$ cat config.mk
export PLATFORM = ihp-sg13g2
export DESIGN_NAME = mc_controller
export DESIGN_NICKNAME = d
export VERILOG_FILES = /design/src/rtl/mips_pkg.sv /design/src/rtl/alu_decoder.sv /design/src/rtl/mc_controller.sv
export SDC_FILE = /design/constraint.sdc
export NUM_CORES = 1
export LEC_CHECK = 0
export BUFFER_PORTS_ARGS = -buffer_cell sg13g2_buf_2
export CAP_MARGIN = 5
export CORE_AREA = 20 20 83 86
export DETAILED_ROUTE_END_ITERATION = 8
export DIE_AREA = 0 0 103 106
export HOLD_SLACK_MARGIN = 0.06
export PLACE_DENSITY = 0.46
export SLEW_MARGIN = 5
export SYNTH_ARGS = -nofsm -noshare
export SYNTH_HDL_FRONTEND = slang
export SYNTH_SLANG_ARGS = --single-unit
$ cat constraint.sdc
create_clock -name clk -period 0.9 [get_ports clk]
set_input_delay 0.09 -clock clk [delete_from_list [all_inputs] [get_ports clk]]
set_output_delay 0.09 -clock clk [all_outputs]
set_load 0.02 [all_outputs]
$ cat src/rtl/mips_pkg.sv
// Shared definitions for the multicycle MIPS control path: ALU operation
// codes (also used by the ALU), instruction opcode/funct fields, datapath
// mux selects and the controller state enumeration.
package mips_pkg;

    // ALU operations
    localparam logic [2:0] ALU_ADD = 3'b000;
    localparam logic [2:0] ALU_SUB = 3'b001;
    localparam logic [2:0] ALU_AND = 3'b010;
    localparam logic [2:0] ALU_OR  = 3'b011;
    localparam logic [2:0] ALU_SLT = 3'b100;

    // instruction[31:26]
    localparam logic [5:0] OP_RTYPE = 6'b000000;
    localparam logic [5:0] OP_LW    = 6'b100011;
    localparam logic [5:0] OP_SW    = 6'b101011;
    localparam logic [5:0] OP_ADDI  = 6'b001000;
    localparam logic [5:0] OP_BEQ   = 6'b000100;
    localparam logic [5:0] OP_J     = 6'b000010;

    // instruction[5:0] for R-type
    localparam logic [5:0] FN_ADD = 6'b100000;
    localparam logic [5:0] FN_SUB = 6'b100010;
    localparam logic [5:0] FN_AND = 6'b100100;
    localparam logic [5:0] FN_OR  = 6'b100101;
    localparam logic [5:0] FN_SLT = 6'b101010;

    // ALU B operand select
    localparam logic [1:0] SRC_B_REG     = 2'b00;
    localparam logic [1:0] SRC_B_FOUR    = 2'b01;
    localparam logic [1:0] SRC_B_IMM     = 2'b10;
    localparam logic [1:0] SRC_B_IMM_SH2 = 2'b11;

    // next-PC select
    localparam logic [1:0] PC_SRC_ALU     = 2'b00;
    localparam logic [1:0] PC_SRC_ALU_OUT = 2'b01;
    localparam logic [1:0] PC_SRC_JUMP    = 2'b10;

    typedef enum logic [3:0] {
        FETCH,
        DECODE,
        MEM_ADDR,
        MEM_READ,
        MEM_WB,
        MEM_WRITE,
        R_EXEC,
        R_WB,
        I_EXEC,
        I_WB,
        BRANCH,
        JUMP,
        HALT
    } state_t;

endpackage

$ cat src/rtl/alu_decoder.sv
// R-type function decoder: maps funct to an ALU operation. Unknown funct
// codes fall back to Add and raise the illegal flag.
module alu_decoder
    import mips_pkg::*;
(
    input  logic [5:0] funct,
    output logic [2:0] alu_op,
    output logic       illegal
);

    // funct -> ALU operation lookup
    always_comb begin
        // NOTE: every output gets a default before the case so no path leaves it unassigned (no latch).
        alu_op  = ALU_ADD;
        illegal = 1'b0;
        case (funct)
            FN_ADD:  alu_op = ALU_ADD;
            FN_SUB:  alu_op = ALU_SUB;
            FN_AND:  alu_op = ALU_AND;
            FN_OR:   alu_op = ALU_OR;
            FN_SLT:  alu_op = ALU_SLT;
            default: illegal = 1'b1;
        endcase
    end

endmodule

$ cat src/rtl/mc_controller.sv
// Multicycle MIPS controller: Moore FSM driving the datapath enables and
// mux selects. pc_write_cond is combined with the zero flag in the datapath.
// Build option ILLEGAL_TRAP_EN: unknown opcode or funct traps into HALT
// (halted=1, all enables off until reset). Without it, unknown opcodes act
// as a 2-cycle NOP and unknown funct codes execute as Add.
module mc_controller
    import mips_pkg::*;
(
    input  logic       clk,
    input  logic       rst_n,
    input  logic [5:0] opcode,
    input  logic [5:0] funct,
    input  logic       zero,
    output logic [2:0] alu_op,
    output logic       pc_write,
    output logic       pc_write_cond,
    output logic       i_or_d,
    output logic       mem_read,
    output logic       mem_write,
    output logic       ir_write,
    output logic       reg_write,
    output logic       reg_dst,
    output logic       mem_to_reg,
    output logic       alu_src_a,
    output logic       halted,
    output logic [1:0] alu_src_b,
    output logic [1:0] pc_src
);

    state_t     state;
    state_t     next_state;
    logic [2:0] r_alu_op;
    logic       funct_illegal;

    // zero is consumed by the datapath branch qualifier, not by the FSM
    logic unused;
    assign unused = ^{zero, funct_illegal};

    alu_decoder u_alu_decoder (
        .funct   (funct),
        .alu_op  (r_alu_op),
        .illegal (funct_illegal)
    );

    // state register; reset lands in FETCH without waiting for a clock edge
    always_ff @(posedge clk or negedge rst_n) begin
        // NOTE: sequential state uses non-blocking assignment so all flops update together.
        if (!rst_n) state <= FETCH;
        else        state <= next_state;
    end

    // next-state and Moore outputs, decoded from the current state
    always_comb begin
        next_state    = state;
        alu_op        = ALU_ADD;
        pc_write      = 1'b0;
        pc_write_cond = 1'b0;
        i_or_d        = 1'b0;
        mem_read      = 1'b0;
        mem_write     = 1'b0;
        ir_write      = 1'b0;
        reg_write     = 1'b0;
        reg_dst       = 1'b0;
        mem_to_reg    = 1'b0;
        alu_src_a     = 1'b0;
        halted        = 1'b0;
        alu_src_b     = SRC_B_REG;
        pc_src        = PC_SRC_ALU;
        case (state)
            FETCH: begin
                mem_read   = 1'b1;
                ir_write   = 1'b1;
                pc_write   = 1'b1;
                alu_src_b  = SRC_B_FOUR;
                next_state = DECODE;
            end
            DECODE: begin
                // precompute the branch target while the opcode is dispatched
                alu_src_b = SRC_B_IMM_SH2;
                case (opcode)
                    OP_LW, OP_SW: next_state = MEM_ADDR;
                    OP_RTYPE:     next_state = R_EXEC;
                    OP_ADDI:      next_state = I_EXEC;
                    OP_BEQ:       next_state = BRANCH;
                    OP_J:         next_state = JUMP;
`ifdef ILLEGAL_TRAP_EN
                    default:      next_state = HALT;
`else
                    default:      next_state = FETCH;
`endif
                endcase
            end
            MEM_ADDR: begin
                alu_src_a  = 1'b1;
                alu_src_b  = SRC_B_IMM;
                next_state = (opcode == OP_LW) ? MEM_READ : MEM_WRITE;
            end
            MEM_READ: begin
                mem_read   = 1'b1;
                i_or_d     = 1'b1;
                next_state = MEM_WB;
            end
            MEM_WB: begin
                reg_write  = 1'b1;
                mem_to_reg = 1'b1;
                next_state = FETCH;
            end
            MEM_WRITE: begin
                mem_write  = 1'b1;
                i_or_d     = 1'b1;
                next_state = FETCH;
            end
            R_EXEC: begin
                alu_src_a  = 1'b1;
                alu_op     = r_alu_op;
`ifdef ILLEGAL_TRAP_EN
                next_state = funct_illegal ? HALT : R_WB;
`else
                next_state = R_WB;
`endif
            end
            R_WB: begin
                reg_write  = 1'b1;
                reg_dst    = 1'b1;
                next_state = FETCH;
            end
            I_EXEC: begin
                alu_src_a  = 1'b1;
                alu_src_b  = SRC_B_IMM;
                next_state = I_WB;
            end
            I_WB: begin
                reg_write  = 1'b1;
                next_state = FETCH;
            end
            BRANCH: begin
                alu_src_a     = 1'b1;
                alu_op        = ALU_SUB;
                pc_write_cond = 1'b1;
                pc_src        = PC_SRC_ALU_OUT;
                next_state    = FETCH;
            end
            JUMP: begin
                pc_write   = 1'b1;
                pc_src     = PC_SRC_JUMP;
                next_state = FETCH;
            end
            HALT: begin
`ifdef ILLEGAL_TRAP_EN
                halted     = 1'b1;
`endif
                next_state = HALT;
            end
            default: next_state = FETCH;
        endcase
    end

endmodule

; Word level (Yosys, flattened, before mapping)
; Index checks and enable logic that the tools add are counted.
[classes]
mux = 17
n_eq_ne = 21
n_reduce_logical = 9
[op_table]
columns = operator, count
row1 = "6-bit == test, second input constant", 6
row2 = 4-bit one-hot mux with 7 select lines, 1
row3 = "4-bit == test, second input constant", 5
row4 = 4-bit one-hot mux with 5 select lines, 1
row5 = "4-bit by 3-bit == test with 1-bit output, second input constant", 4
row6 = 3-bit one-hot mux with 4 select lines, 1
row7 = 1-bit 2-to-1 mux, 10
row8 = 2-bit OR reduction, 5
row9 = "4-bit by 2-bit == test with 1-bit output, second input constant", 2
row10 = "6-bit by 2-bit == test with 1-bit output, second input constant", 1
row11 = "6-bit by 3-bit == test with 1-bit output, second input constant", 1
row12 = "6-bit by 4-bit == test with 1-bit output, second input constant", 1
row13 = 6-bit zero test, 1
row14 = 2-bit one-hot mux with 3 select lines, 1
row15 = 3-bit one-hot mux with 2 select lines, 1
row16 = "4-bit by 1-bit == test with 1-bit output, second input constant", 1
row17 = 4-bit zero test, 1
row18 = 2-bit one-hot mux with 2 select lines, 1
row19 = 4-bit OR reduction, 1
row20 = 3-bit 2-to-1 mux, 1
row21 = 3-bit OR reduction, 1
[word_totals]
reg_bits = 4
word_cells = 48
out_inout_bits = 18
inputBits = 15

; Depth between registers and ports, before layout
; Gate-level depths: netlist of the first run.
[logic_depth]
depth_word = 4
ltp_mapped = 5

; Modules after synthesis
; Synthesis of the first run repeated with hierarchy kept, for this count alone.
[hier_totals]
cells_unflattened = 82
area_unflattened_um2 = 958.0
[modules_own_cells]
columns = module, area_per_inst_um2, cells_each, n_inst, seq_area_each_um2
row1 = mc_controller, 829.2, 69, 1, 196.0
row2 = alu_decoder, 128.8, 13, 1, 0.0

; Worst setup path after synthesis of the first run
; Ideal clock, no wire load.
[synth_timing]
path_type = reg-to-output
start = register state[0]
end = output port alu_op[2]
n_path_buf = 0
stages_incl_launch_ff = 4
path_slack_ps = -87
t_arrival_ps = 897
cell_sequence = dfrbpq_1 > nand2b_2 > or4_1 > nor4_1
[synth_between]
elab_chain_cells = 2
elab_cells_between_ends = 3
classes_between = 2 x eq/ne / 1 x mux
[synth_lines]
columns = element, line_no
row1 = start: declaration, mc_controller.sv:30  ; state_t state;
row2 = start signal: assignment, mc_controller.sv:49  ; else state <= next_state;
row3 = 4-bit == test / 4-bit by 3-bit == test with 1-bit output (equally long branches), mc_controller.sv:69  ; case (state)
row4 = 3-bit one-hot mux with 2 select lines (*), mc_controller.sv:69
row5 = end: declaration, mc_controller.sv:14  ; output logic [2:0] alu_op,
; Every way passes the cells marked *; elsewhere a longest branch is shown, timed or not.

; Worst setup path after layout of the first run
[layout_timing]
start = register state[3]
end = output port alu_op[0]
; The elaborated chain is that of the path after synthesis.

==> results of run 1 <==
## worst max-delay path, cell delays in order, from the launching register on
cell	delay, ps
dfrbpq_1	180
nand2b_2	100
or4_1	220
nor2_1	90
a21o_1	120
buf_2	100
## per-stage QoR
step                utilization (%)  setup TNS (ps)
finish                         36.3            -465
global route                   36.3            -966
CTS                            35.8            -540
detailed placement             33.1               0
global placement               33.1               0
floorplan                         -           -3.32
## cell families (layout without fill, tap and decap cells)
logic type / after synthesis / after routing / share of synthesized area [%]
XOR/XNOR: 2 / 2 / 3.19
buffers and inverters: 10 / 55 / 10.4
AO/OA/AOI/OAI: 15 / 15 / 16.1
other: 1 / 1 / 0.797
AND/OR/NAND/NOR: 43 / 43 / 48.0
flip-flops: 4 / 4 / 21.5
## synth_stat cells, drive strengths merged
cell type and count:
a21o 2, a21oi 2, a22oi 2, and2 1
buf 5, dfrbpq 4, inv 5, nand2 4
nand2b 8, nand3 1, nand3b 2, nor2 10
nor3 4, nor4 8, o21ai 9, or2 3
or4 2, tielo 1, xnor2 1, xor2 1
## timing repair
item / in CTS / in global routing
pin swaps: 1 / 1
setup endpoints to repair: 12 / 13
resized for setup: 11 / 3
setup buffers: 3 / 1
## layout make-up
cell class	count	area, um^2
clock buffers	3	27.2
repair buffers	47	437
inverters	5	27.2
fillers	267	2400
tie cells	1	7.26
flip-flops and latches	4	200
multi-input cells	60	671
## layer usage
metal	vias to the layer above	share of wire [%]	global-route usage, %
Metal2	281	58	9.66
Metal1	351	-	-
Metal4	0	0.15	0
Metal3	4	42	4.97
Metal5	-	0	0
## power breakdown
part | total, W | internal (W) | switching (W)
combinational | 0.000619 | 0.000284 | 0.000335
clock | 0.000109 | 0.0000650 | 0.0000443
sequential | 0.000309 | 0.000294 | 0.0000154
## final timing paths
kind,cells after the start,slack (ps),end
worst min register to register,2,380,state[2]
worst max register to register,5,50,state[2]
min in group clk,4,190,state[3]
worst max-delay path,5,-130,alu_op[0]
max in group asynchronous,1,730,state[0]
worst min-delay path,1,150,state[1]
==> flow_metrics.env, run 1 <==
export IMPL_drtPass1Iterations=2
export IMPL_finalHoldViolCount=0
export IMPL_fin_crit_ps=1030
export IMPL_coreArea_um2=3770
export IMPL_htree_levels=1
export IMPL_via_count=636
export IMPL_yosysTopAreaCellShare_pct=21.5
export IMPL_fin_cells=120
export IMPL_avgSynthCellArea_um2=12.1
export IMPL_fp_dieW_um=103
export IMPL_cp_end_kind="output port"
export IMPL_maxCapViolCount=0
export IMPL_drive_gt1_share_pct=46.7
export IMPL_drv_fanout=0
export IMPL_final_cell_mix="buf_2 (38), buf_1 (10), o21ai_1 (9), nor2_1 (9)"
export IMPL_fp_row_count=16
export IMPL_die_area_um2=10900
export IMPL_worst_pin_slew_ps=152
export IMPL_fin_area_um2=1370
export IMPL_setup_slack_ps=-130
export IMPL_yosysWarnings=1
export IMPL_grt_pass1_vias=685
export IMPL_drt_initial_drc_count=20
export IMPL_io_buffers=30
export IMPL_cts_tree="done"
export IMPL_fin_skew_ps=1.30
export IMPL_syn_to_final_growth_pct=50.4
export IMPL_clk_latency_ps=140
export IMPL_drc=0
export IMPL_r2r_start="state[3]"
export IMPL_ys_seq_elements=4
export IMPL_p_per_area_nw_per_um2=757
export IMPL_gp_congestion=0.528
export IMPL_cts_root_buf="buf_2"
export IMPL_diodes=0
export IMPL_num_nets_final=137
export IMPL_grt_max_degree=9
export IMPL_violations="negative setup slack"
export IMPL_hold_path_class="in -> async"
export IMPL_power_leakage_nw=154
export IMPL_antenna_found_initial=0
export IMPL_cts_sinks=4
export IMPL_arrival_ps=940
export IMPL_start_util_pct=24.1
export IMPL_synthCells=75
export IMPL_cp_max_fo=3
export IMPL_layout_commonest_cell="buf_2"
export IMPL_largest_reg_flops=4
export IMPL_finalWirelength_mm=2.72
export IMPL_fmax_mhz=971
export IMPL_avgViaCountPerCell=5.30
export IMPL_synth_distinct_cells=25
export IMPL_hold_buffers=0
export IMPL_syn_nets=90
export IMPL_cp_required_ps=810
export IMPL_synth_largest_area_cell="dfrbpq_1"
export IMPL_total_power_w=0.00104
export IMPL_synth_area_um2=911
export IMPL_whs_ps=150
export IMPL_wl_metal2_mm=1.57
export IMPL_cts_buffers=3
export IMPL_slew_headroom_pct=93.9
export IMPL_peakVddDrop_v=0.00734
export IMPL_place_area_um2=1250
export IMPL_grt_pass1_wl_mm=4.22
export IMPL_crit_start="state[3]"
export IMPL_tapCellCount=0
export IMPL_clkSlewWorstSetupHoldPaths_ps=30
export IMPL_critPathLaunchType="register"
export IMPL_die_height_um=106
export IMPL_synth_area_leaders="dfrbpq_1 (22%), o21ai_1 (9.0%), nor2_1 (8.0%)"
export IMPL_rsz0062_at_grt="true"
export IMPL_detailed_place_hpwl_mm=2.29
export IMPL_route_metal3_wl_mm=1.15
export IMPL_gr_total_overflow=0
export IMPL_slew_viol_final=0
export IMPL_ys_seq_area_share_pct=21.5
export IMPL_dp_cells=113
export IMPL_setup_viol=6
export IMPL_dp_slack_ps=22.6
export IMPL_dr_wl_metal4_um=4
export IMPL_largest_register="state"
export IMPL_status="finished with violations"
export IMPL_post_route_period_util_pct=114
export IMPL_wl_per_cell_um=22.7
export IMPL_top_regs="state: 4 flops"
export IMPL_path_class="reg -> out"
export IMPL_grt_usage_pct=3.48
export IMPL_ant_nets=0
export IMPL_io_pins=33
export IMPL_cts_path_max_buffers=2
Power figures use the tool's default switching activity.
==> run 2: changes to the inputs <==
PLACE_DENSITY = 0.54   (was 0.46)
clock period = 1.2 ns   (was 0.9 ns; I/O delays follow)
==> flow_metrics.env, run 2 (synthesis gave the netlist of run 1 again) <==
export IMPL_die_height_um=106
export IMPL_cts_sinks=4
export IMPL_cts_tree="done"
export IMPL_fin_crit_ps=1140
export IMPL_gr_total_overflow=0
export IMPL_avgViaCountPerCell=5.65
export IMPL_detailed_place_hpwl_mm=2.17
export IMPL_layout_commonest_cell="buf_2"
export IMPL_clkSlewWorstSetupHoldPaths_ps=30
export IMPL_grt_pass1_wl_mm=3.82
export IMPL_htree_levels=1
export IMPL_multi_input_area_um2=624
export IMPL_post_route_period_util_pct=95.4
export IMPL_crit_path_end="alu_op[2]"
export IMPL_cts_buffers=3
export IMPL_fp_row_count=16
export IMPL_slew_headroom_pct=92.2
export IMPL_drt_initial_drc_count=48
export IMPL_grt_usage_pct=3.19
export IMPL_coreArea_um2=3770
export IMPL_io_buffers=30
export IMPL_start_util_pct=24.1
export IMPL_power_leakage_nw=160
export IMPL_maxCapViolCount=0
export IMPL_fmax_mhz=874
export IMPL_r2r_start="state[2]"
export IMPL_cp_max_fo=6
export IMPL_crit_start="state[3]"
export IMPL_critPathLaunchType="register"
export IMPL_arrival_ps=1020
export IMPL_io_pins=33
export IMPL_largest_reg_flops=4
export IMPL_fp_dieW_um=103
export IMPL_cts_root_buf="buf_2"
export IMPL_whs_ps=183
export IMPL_cts_path_max_buffers=2
export IMPL_worstReg2RegEnd="state[0]"
export IMPL_grt_pass1_vias=630
export IMPL_cp_end_kind="output port"
export IMPL_via_count=622
export IMPL_largest_register="state"
export IMPL_drive_gt1_share_pct=38.2
export IMPL_r2r_setup_slack_ps=310
export IMPL_top_regs="state: 4 flops"
export IMPL_path_class="reg -> out"
export IMPL_finalHoldViolCount=0
export IMPL_worst_pin_slew_ps=196
export IMPL_wl_per_cell_um=23.4
export IMPL_die_area_um2=10900
export IMPL_grt_max_degree=9
export IMPL_finalWirelength_mm=2.58
export IMPL_p_per_area_nw_per_um2=567
export IMPL_peakVddDrop_v=0.00246
export IMPL_cp_required_ps=1080
export IMPL_fin_skew_ps=2.51
export IMPL_drc=0
export IMPL_syn_to_final_growth_pct=32.7
export IMPL_status="completed"
export IMPL_final_cell_mix="buf_2 (33), nor2_1 (10), o21ai_1 (9)"
export IMPL_clk_latency_ps=140
export IMPL_hold_path_class="in -> async"
export IMPL_setup_viol=0
export IMPL_drv_fanout=0
export IMPL_total_power_w=0.000685
export IMPL_diodes=0
export IMPL_num_nets_final=127
export IMPL_fillCellCount=283
export IMPL_gp_congestion=0.541
export IMPL_seq_area_um2=200
export IMPL_ant_nets=0
export IMPL_tapCellCount=0
export IMPL_antenna_found_initial=0
export IMPL_drtPass1Iterations=4
export IMPL_slew_viol_final=0
export IMPL_reg2regPathDepth=4
## run 2: how the worst min path moves through the flow
stage	slack [ps]	start	endpoint
after CTS	180	rst_n	state[3]
after floorplan	220	rst_n	state[0]
after global routing	170	rst_n	state[3]
after detailed placement	320	rst_n	state[3]
final	180	rst_n	state[3]
after global placement	320	rst_n	state[3]
## run 2: layout make-up
cell class | instances | area share, %
multi-input combinational | 60 | 51.7
clock buffer | 3 | 2.25
inverter | 5 | 2.25
tie | 1 | 0.601
sequential | 4 | 16.5
timing repair buffer | 37 | 26.7
## run 2: layer usage
| layer | wire length [um] | GRT usage [%] | up-vias |
|---|---|---|---|
| Metal1 | - | - | 335 |
| Metal2 | 1360 | 8.00 | 285 |
| Metal3 | 1200 | 5.17 | 2 |
| Metal4 | 10 | 0 | 0 |
| Metal5 | 0 | 0 | - |
## run 2: report_power, final
group	total, W	internal [W]	switching (W)
Clock	0.0000826	0.0000487	0.0000337
Combinational	0.000371	0.000151	0.000220
Sequential	0.000231	0.000218	0.0000129
## run 2: repair_timing
item | in CTS | in global routing
hold endpoints to repair | 0 | 0
setup endpoints to repair | 0 | 2
setup buffers | 0 | 2
gates resized for setup | 0 | 3
hold buffers | 0 | 0
## run 2: worst max-delay path, stage by stage, from the launching register on
cell	delay (ps)
dfrbpq_2	210
nand2b_2	130
or4_1	260
nor4_1	150
buf_2	140
## run 2: per-stage QoR
step | setup WS (ps) | utilization (%) | instances | instance area (um^2) | TNS (ps)
final | 55.8 | 32.0 | 110 | 1210 | 0
after global routing | -1.25 | 32.0 | 110 | 1210 | -1.25
after CTS | 56.0 | 31.3 | 108 | 1180 | 0
after detailed placement | 213 | 30.5 | 105 | 1150 | 0
after global placement | 235 | 30.5 | 105 | 1150 | 0
after floorplan | 183 | - | 75 | 911 | 0
==> run 3: changes to the inputs <==
RECOVER_POWER = 50   (was default)
==> flow_metrics.env, run 3 (synthesis gave the netlist of run 1 again) <==
export IMPL_status="completed"
export IMPL_drv_fanout=0
export IMPL_wl_metal2_mm=1.37
export IMPL_largest_reg_flops=4
export IMPL_antenna_found_initial=0
export IMPL_syn_to_final_growth_pct=30.5
export IMPL_largest_register="state"
export IMPL_fmax_mhz=873
export IMPL_cts_buffers=3
export IMPL_path_class="reg -> out"
export IMPL_crit_chain="nand2b_2, or4_1, nor4_1, buf_2"
export IMPL_cpMaxStageDelayCell="or4_1"
export IMPL_gr_total_overflow=0
export IMPL_diodes=0
export IMPL_grt_max_degree=9
export IMPL_die_area_um2=10900
export IMPL_cp_end_kind="output port"
export IMPL_critPathLaunchType="register"
export IMPL_p_seq_share_pct=34.0
export IMPL_grt_pass1_vias=630
export IMPL_maxCapViolCount=0
export IMPL_dp_cells=105
export IMPL_combPwrFrac_pct=53.8
export IMPL_arrival_ps=1020
export IMPL_cp_num_buf_inv=1
export IMPL_cts_root_buf="buf_2"
export IMPL_fp_row_count=16
export IMPL_worst_pin_slew_ps=225
export IMPL_clkSlewWorstSetupHoldPaths_ps=30
export IMPL_coreArea_um2=3770
export IMPL_peakVddDrop_v=0.00293
export IMPL_post_route_period_util_pct=95.4
export IMPL_cts_path_max_buffers=2
export IMPL_drc=0
export IMPL_drive_gt1_share_pct=32.7
export IMPL_hold_path_class="in -> reg"
export IMPL_clk_latency_ps=140
export IMPL_finalWirelength_mm=2.58
export IMPL_setup_viol=0
export IMPL_power_leakage_nw=161
export IMPL_cts_sinks=4
export IMPL_wl_per_cell_um=23.5
export IMPL_hold_buffers=0
export IMPL_fp_dieW_um=103
export IMPL_layout_commonest_cell="buf_2"
export IMPL_cpPeakStageDelay_ps=260
export IMPL_fin_crit_ps=1140
export IMPL_htree_levels=1
export IMPL_die_height_um=106
export IMPL_dr_wl_metal4_um=10
export IMPL_gp_congestion=0.541
export IMPL_final_cell_mix="buf_2 (28), buf_1 (12), nor2_1 (10)"
export IMPL_tapCellCount=0
export IMPL_via_count=615
export IMPL_slew_viol_final=0
export IMPL_detailed_place_hpwl_mm=2.17
export IMPL_cp_max_fo=6
export IMPL_path_delay_family="simple AND/OR/NAND/NOR gates"
export IMPL_top_layer_used="Metal4"
export IMPL_cp_required_ps=1080
export IMPL_num_nets_final=127
export IMPL_ant_nets=0
export IMPL_power_switching_w=0.000264
export IMPL_fin_skew_ps=2.51
export IMPL_whs_ps=209
export IMPL_p_per_area_nw_per_um2=571
export IMPL_grt_usage_pct=3.19
export IMPL_drtPass1Iterations=4
export IMPL_setup_slack_ps=55.1
export IMPL_drt_initial_drc_count=43
export IMPL_clockPowerShare_pct=12.2
export IMPL_grt_pass1_wl_mm=3.82
export IMPL_cts_tree="done"
export IMPL_dp_slack_ps=213
export IMPL_slew_headroom_pct=91.0
export IMPL_start_util_pct=24.1
export IMPL_total_power_w=0.000679
export IMPL_internal_power_w=0.000415
export IMPL_top_regs="state: 4 flops"
export IMPL_avgViaCountPerCell=5.59
export IMPL_io_buffers=30
export IMPL_route_metal3_wl_mm=1.20
export IMPL_finalHoldViolCount=0
export IMPL_io_pins=33
export IMPL_switching_share_pct=38.9
export IMPL_fin_cells=110
[run 3: changes by cell type in the layout (fill, tap and decap cells not counted)]
cell    before  now
buf_1        7   12
nor4_2       3    2
buf_2       33   28
nor4_1       5    6
[run 3: routing by layer]
| metal | global-route usage [%] | vias up |
|---|---|---|
| Metal1 | - | 335 |
| Metal2 | 8.00 | 278 |
| Metal3 | 5.17 | 2 |
| Metal4 | 0 | 0 |
| Metal5 | 0 | - |
[run 3: repair_timing]
item | CTS | global route
endpoints found under the setup margin | 0 | 2
resized for setup | 0 | 3
setup buffers | 0 | 2
[run 3: cell type report]
type	instances	area, um^2
tie cells	1	7.26
clock buffers	3	27.2
flip-flops and latches	4	200
repair buffers	37	314
fillers	288	2590
multi-input cells	60	613
inverters	5	27.2
[run 3: final timing paths]
check / start / endpoint / slack, ps / cells past startpoint
hold / removal: opcode[5] / state[3] / 210 / 4
setup reg to reg: state[2] / state[0] / 230 / 4
hold reg to reg: state[1] / state[0] / 310 / 1
max in group asynchronous: rst_n / state[0] / 950 / 1
setup / recovery: state[3] / alu_op[2] / 60 / 4
min in group asynchronous: rst_n / state[3] / 230 / 1
[run 3: power groups by stage]
stage / Clock, W / Combinational [W] / Sequential (W)
after floorplan: 0 / 0.000225 / 0.000240
after global placement: 0 / 0.000370 / 0.000231
after detailed placement: 0 / 0.000372 / 0.000231
after CTS: 0.0000840 / 0.000373 / 0.000229
after global routing: 0.0000930 / 0.000405 / 0.000235
final: 0.0000826 / 0.000365 / 0.000231
[run 3: worst reg2reg max path, delay by kind of cell, from the launching register on]
family	cells	stage delay [ps]
buffers and inverters	1	160
AND/OR/NAND/NOR	1	250
flip-flops	1	230
AO/OA/AOI/OAI	2	200
[run 3: per-stage QoR]
stage,utilization [%],instance area [um^2],TNS [ps]
detailed placement,30.5,1150,0
CTS,31.3,1180,0
global route,31.5,1190,-1.25
floorplan,-,911,0
global placement,30.5,1150,0
finish,31.5,1190,0
